**config.mk**
```make
export PLATFORM = asap7
export DESIGN_NAME = avl_mem_bridge
export DESIGN_NICKNAME = d
export VERILOG_FILES = /design/src/rtl/avl_mem_bridge.sv
export SDC_FILE = /design/constraint.sdc
export NUM_CORES = 1
export LEC_CHECK = 0
export ABC_CLOCK_PERIOD_IN_PS = 250
export BUFFER_PORTS_ARGS = -buffer_cell BUFx4_ASAP7_75t_R
export CORE_UTILIZATION = 49
export CORNER = BC
export CTS_CLUSTER_DIAMETER = 40
export DETAILED_ROUTE_END_ITERATION = 12
export GPL_TIMING_DRIVEN = 0
export PLACE_DENSITY_LB_ADDON = 0.08
export SYNTH_ARGS = -nofsm -noshare
export SYNTH_HDL_FRONTEND = slang
export SYNTH_SLANG_ARGS = --single-unit
export TNS_END_PERCENT = 50
```
**constraint.sdc**
```tcl
# times in ps, capacitances in fF
create_clock -name iCLK -period 250 [get_ports iCLK]
set_input_delay 37.5 -clock iCLK [delete_from_list [all_inputs] [get_ports iCLK]]
set_output_delay 37.5 -clock iCLK [all_outputs]
set_load 5 [all_outputs]
```
**src/rtl/avl_mem_bridge.sv**
```systemverilog
// avl_mem_bridge: CPU data-memory port to wide Avalon-MM SDRAM bridge.
// One transaction at a time. Byte/half/word accesses map onto one 32-bit
// lane of the Avalon line. Misaligned requests and read timeouts complete
// with an error.
//
// Handshake: an Avalon command (avl_read/avl_write) is presented with its
// address, data and byte enables and all of them are held unchanged until
// a clock edge that samples avl_waitrequest=0. That edge is the acceptance
// of the command. A CPU request is taken only in IDLE. Every accepted
// request finishes with a single-cycle mem_ready, and mem_err qualifies it.
module avl_mem_bridge #(
  parameter int RAM_ADDR_W = 26,
  parameter int RAM_DATA_W = 128,
  parameter int ADDR_W     = 32,
  parameter int DATA_W     = 32,
  parameter int TIMEOUT    = 1024
) (
  input  logic                    iCLK,
  input  logic                    iRST,
  input  logic                    avl_waitrequest,
  input  logic                    avl_readdatavalid,
  input  logic [RAM_DATA_W-1:0]   avl_readdata,
  output logic [RAM_ADDR_W-1:0]   avl_address,
  output logic                    avl_read,
  output logic                    avl_write,
  output logic [RAM_DATA_W-1:0]   avl_writedata,
  output logic [RAM_DATA_W/8-1:0] avl_byteenable,
  input  logic                    mem_req,
  input  logic                    mem_we,
  input  logic [1:0]              mem_size,
  input  logic [ADDR_W-1:0]       mem_addr,
  input  logic [DATA_W-1:0]       mem_wdata,
  output logic [DATA_W-1:0]       mem_rdata,
  output logic                    mem_ready,
  output logic                    mem_err,
  output logic                    mem_busy,
  output logic [2:0]              state_dbg
);

  localparam int LANES  = RAM_DATA_W / 32;
  localparam int LB     = $clog2(RAM_DATA_W / 8);
  localparam int BE_W   = RAM_DATA_W / 8;
  localparam int LANE_W = (LANES > 1) ? $clog2(LANES) : 1;
  localparam int CNT_W  = (TIMEOUT > 1) ? $clog2(TIMEOUT) : 1;

  typedef enum logic [2:0] {
    IDLE    = 3'd0,
    WR_REQ  = 3'd1,
    RD_REQ  = 3'd2,
    RD_WAIT = 3'd3,
    RESP    = 3'd4
  } state_t;

  state_t            state;
  logic [LANE_W-1:0] lane_q;
  logic [CNT_W-1:0]  cnt;

  logic              misaligned;
  logic [LANE_W-1:0] lane_calc;
  logic [3:0]        be_base;
  logic [BE_W-1:0]   be_calc;
  logic [RAM_DATA_W-1:0] wdata_calc;
  logic [DATA_W-1:0] rd_lane;

  assign state_dbg = state;

  // Selected 32-bit lane of the incoming read line.
  assign rd_lane = avl_readdata[{lane_q, 5'b00000} +: 32];

  // Decode the incoming CPU request: alignment, lane, byte enables, data.
  always_comb begin
    lane_calc  = LANE_W'((mem_addr >> 2) & ADDR_W'(LANES - 1));
    misaligned = 1'b0;
    be_base    = 4'b1111;
    wdata_calc = {LANES{mem_wdata}};
    case (mem_size)
      2'b00: begin
        be_base    = 4'b0001 << mem_addr[1:0];
        wdata_calc = {(4 * LANES){mem_wdata[7:0]}};
      end
      2'b01: begin
        misaligned = mem_addr[0];
        be_base    = 4'b0011 << mem_addr[1:0];
        wdata_calc = {(2 * LANES){mem_wdata[15:0]}};
      end
      2'b10: begin
        misaligned = |mem_addr[1:0];
      end
      default: begin
        misaligned = 1'b1;
      end
    endcase
    be_calc = BE_W'(be_base) << {lane_calc, 2'b00};
  end

  // Transaction FSM; every output is a register updated here.
  always_ff @(posedge iCLK) begin
    if (iRST) begin
      state          <= IDLE;
      lane_q         <= '0;
      cnt            <= '0;
      avl_address    <= '0;
      avl_read       <= 1'b0;
      avl_write      <= 1'b0;
      avl_writedata  <= '0;
      avl_byteenable <= '0;
      mem_rdata      <= '0;
      mem_ready      <= 1'b0;
      mem_err        <= 1'b0;
      mem_busy       <= 1'b0;
    end else begin
      mem_ready <= 1'b0;
      case (state)
        IDLE: begin
          if (mem_req) begin
            lane_q   <= lane_calc;
            mem_busy <= 1'b1;
            if (misaligned) begin
              // Completes without touching the Avalon side.
              state     <= RESP;
              mem_ready <= 1'b1;
              mem_err   <= 1'b1;
            end else begin
              mem_err     <= 1'b0;
              avl_address <= RAM_ADDR_W'(mem_addr >> LB);
              if (mem_we) begin
                state          <= WR_REQ;
                avl_write      <= 1'b1;
                avl_writedata  <= wdata_calc;
                avl_byteenable <= be_calc;
              end else begin
                state          <= RD_REQ;
                avl_read       <= 1'b1;
                avl_byteenable <= '1;
              end
            end
          end
        end
        WR_REQ: begin
          if (!avl_waitrequest) begin
            avl_write <= 1'b0;
            state     <= RESP;
            mem_ready <= 1'b1;
            mem_err   <= 1'b0;
          end
        end
        RD_REQ: begin
          if (!avl_waitrequest) begin
            avl_read <= 1'b0;
            if (avl_readdatavalid) begin
              // Zero-latency slave: data arrives with the acceptance.
              mem_rdata <= rd_lane;
              state     <= RESP;
              mem_ready <= 1'b1;
              mem_err   <= 1'b0;
            end else begin
              state <= RD_WAIT;
              cnt   <= '0;
            end
          end
        end
        RD_WAIT: begin
          if (avl_readdatavalid) begin
            mem_rdata <= rd_lane;
            state     <= RESP;
            mem_ready <= 1'b1;
            mem_err   <= 1'b0;
          end else if (TIMEOUT != 0 && cnt == CNT_W'(TIMEOUT - 1)) begin
            mem_rdata <= '0;
            state     <= RESP;
            mem_ready <= 1'b1;
            mem_err   <= 1'b1;
          end else begin
            cnt <= cnt + 1'b1;
          end
        end
        RESP: begin
          // mem_ready was raised on entry; drop everything back to idle.
          state    <= IDLE;
          mem_err  <= 1'b0;
          mem_busy <= 1'b0;
        end
        default: begin
          state     <= IDLE;
          avl_read  <= 1'b0;
          avl_write <= 1'b0;
          mem_err   <= 1'b0;
          mem_busy  <= 1'b0;
        end
      endcase
    end
  end

endmodule

```
==> metrics.txt <==
worst-margin pin slew 56.5 ps; Cells after DPL 1550; maximum clock rate 4.26 GHz; DR vias/cell 6.40; post-layout min period 234 ps; CTS clock-pin slew for the worst setup and hold paths 16 ps; pwr/cell area 27900 nW/um^2; skew final 5.45 ps; Post-DP Area 158 sq um; final setup margin 15.5 ps; max cap viols 0; total routed wirelength 3.24 mm; Crit Path Max Fanout 10; die area 296 sq um; M3 wire len 1.50 mm; largest net degree at the start of global routing 17; R2R depth 8; synthesized instance count 1036; max-slew violations 0; Finished Cell Area 166 sq um; Final Non-Filler Cells 1608; DIE HEIGHT 17.2 um; gpl congestion 0.566; Relative slew margins 0.823; flops & latches, synth 126; sequential-to-total area share from yosys stat 0.325; worst-skew pair later-pin latency 64 ps; worst min-delay path class input pin to register; main area contributors after synthesis DFFHQNx1 32%, OA211x2 14%, BUFx2 10%; clock root buffer BUFx4; port bufs 404; hold depth 2; post-route ant nets 0; final hold vios 0; clock buffer count from CTS 17; Die X-Extent 17.2 um; Nets 1685; CP Class register to register; CTS-repair resized insts 0; Area Growth Syn to Fin 46.9%; first-pass GRT wire length 5.00 mm; DRT iter0 DRCs 196; Core ar. 225 sq um; DRC violations left 0; share of cells above drive strength 1 0.590; Hold Path Sink lane_q[0]; Async SR Flop Fraction 0; Post-synth top cells 202 x INVx1, 156 x BUFx2, 131 x OA211x2; Post-CTS Setup Repair Bufs 0; Final Cycle Share 0.938; hold slack final 5.14 ps; FF-to-FF End mem_rdata[13]; DR vias 10300; DR pass1 iterations 4; Pleak 116 nW; share of the synthesized area in the top cell type 0.325; Setup-failing EPs final 0; # H-tree levels 4; TritonCTS clock tree done; Layout Utilization 0.740; Yosys top cell by area DFFHQNx1; Top FF cell, synth DFFHQNx1; synthesis warning total 1; critical path startpoint category register; CP required 305 ps; DR WL M4 452 um; grt ovf 0; I/O Pins 410; CP Data Arrival Time 289 ps; Final HPWL DP 2.66 mm; syn_nets 1236; Pwr Total 4.64 mW; hold path startpoint mem_addr[2]; outcome complete, no violations; M2 Wirelength 1.10 mm; Clock Path Buffers 2; Initial Utilization 0.504; Critical R2R Launch cnt[1]; n_diodes 0; Overall Global Routing Usage 0.131; hold-fix buffers at CTS 26; Post-Route Setup TNS 0 ps; RSZ-0062 raised after global routing no; clock sink count 126; vias in the first global route 9762; FP Rows 55; syn avg cell area 0.109 sq um; synthesized area 113 sq um; DR WL/cell 2.01 um; synth unique cells 27; flop2flop setup slack 16 ps; CP Capture Type register; most common cell in the netlist INVx1; pre-CTS setup slack 10.9 ps; VDD IR-drop max 0.00940 V
-- worst max path at each step --
stage                                     to  cells after the start   startpoint
final                          mem_rdata[13]                      8       cnt[1]
after global placement    avl_writedata[113]                      8  mem_size[1]
after CTS                      mem_rdata[13]                      8       cnt[1]
after global routing           mem_rdata[15]                      8       cnt[1]
after floorplan                mem_rdata[11]                      9       cnt[0]
after detailed placement  avl_writedata[118]                      8  mem_size[1]
-- sequential cells by signal, indices dropped and copies added (netlist names) --
name            count
mem_ready           1
avl_writedata      32
avl_byteenable     16
lane_q              2
avl_address        26
avl_write           1
mem_busy            1
avl_read            1
state_dbg           3
mem_err             1
cnt                10
mem_rdata          32
-- critical path, cell delays in order (launching register included) --
cell and delay, ps:
DFFHQNx1 51, OR4x1 31, BUFx3 19, OR4x1 31, AO21x1 21, BUFx6f 20, BUFx12f 19, OAI21x1 7
OA21x2 17
-- layer usage --
layer,global-route usage,up-vias,share of wire
M2,0.259,5143,0.34
M4,0.0767,207,0.14
M5,0.0461,6,0.057
M6,0,2,0
M3,0.259,745,0.46
M7,0,-,0
M1,-,4181,-
-- cell usage in the layout, fill, tap and decap left out, drive strengths merged, types with 24 or more instances in the layout --
cell	instances
OAI21	38
DFFHQN	126
OR2	24
INV	213
BUF	617
NAND2	88
AND2	58
OR3	26
AO21	66
OA211	131
OA21	37
-- cell type report --
class                           count  area, sq um
Buffer                            168         12.9
Clock buffer                       19         4.04
Clock inverter                     13         2.68
Fill cell                        1246         58.3
Inverter                          205         9.01
Multi-Input combinational cell    537         54.5
Sequential cell                   126         36.7
Tap cell                          110         3.21
Timing Repair Buffer              430         43.1
-- cell families after synthesis --
family          count (synthesis)  share of synthesized area
buf+inv                       373                      0.194
xor+xnor                        1                    0.00142
compound gates                307                      0.301
simple gates                  229                      0.179
flops                         126                      0.325
-- report_power, final --
| group | internal, mW | total, mW | leakage [nW] | switching [mW] |
|---|---|---|---|---|
| registers | 1.13 | 1.26 | 20.6 | 0.131 |
| clock network | 0.509 | 0.920 | 5.28 | 0.411 |
| logic | 1.25 | 2.46 | 89.9 | 1.22 |
No activity file was read; power rests on OpenSTA's default activity.
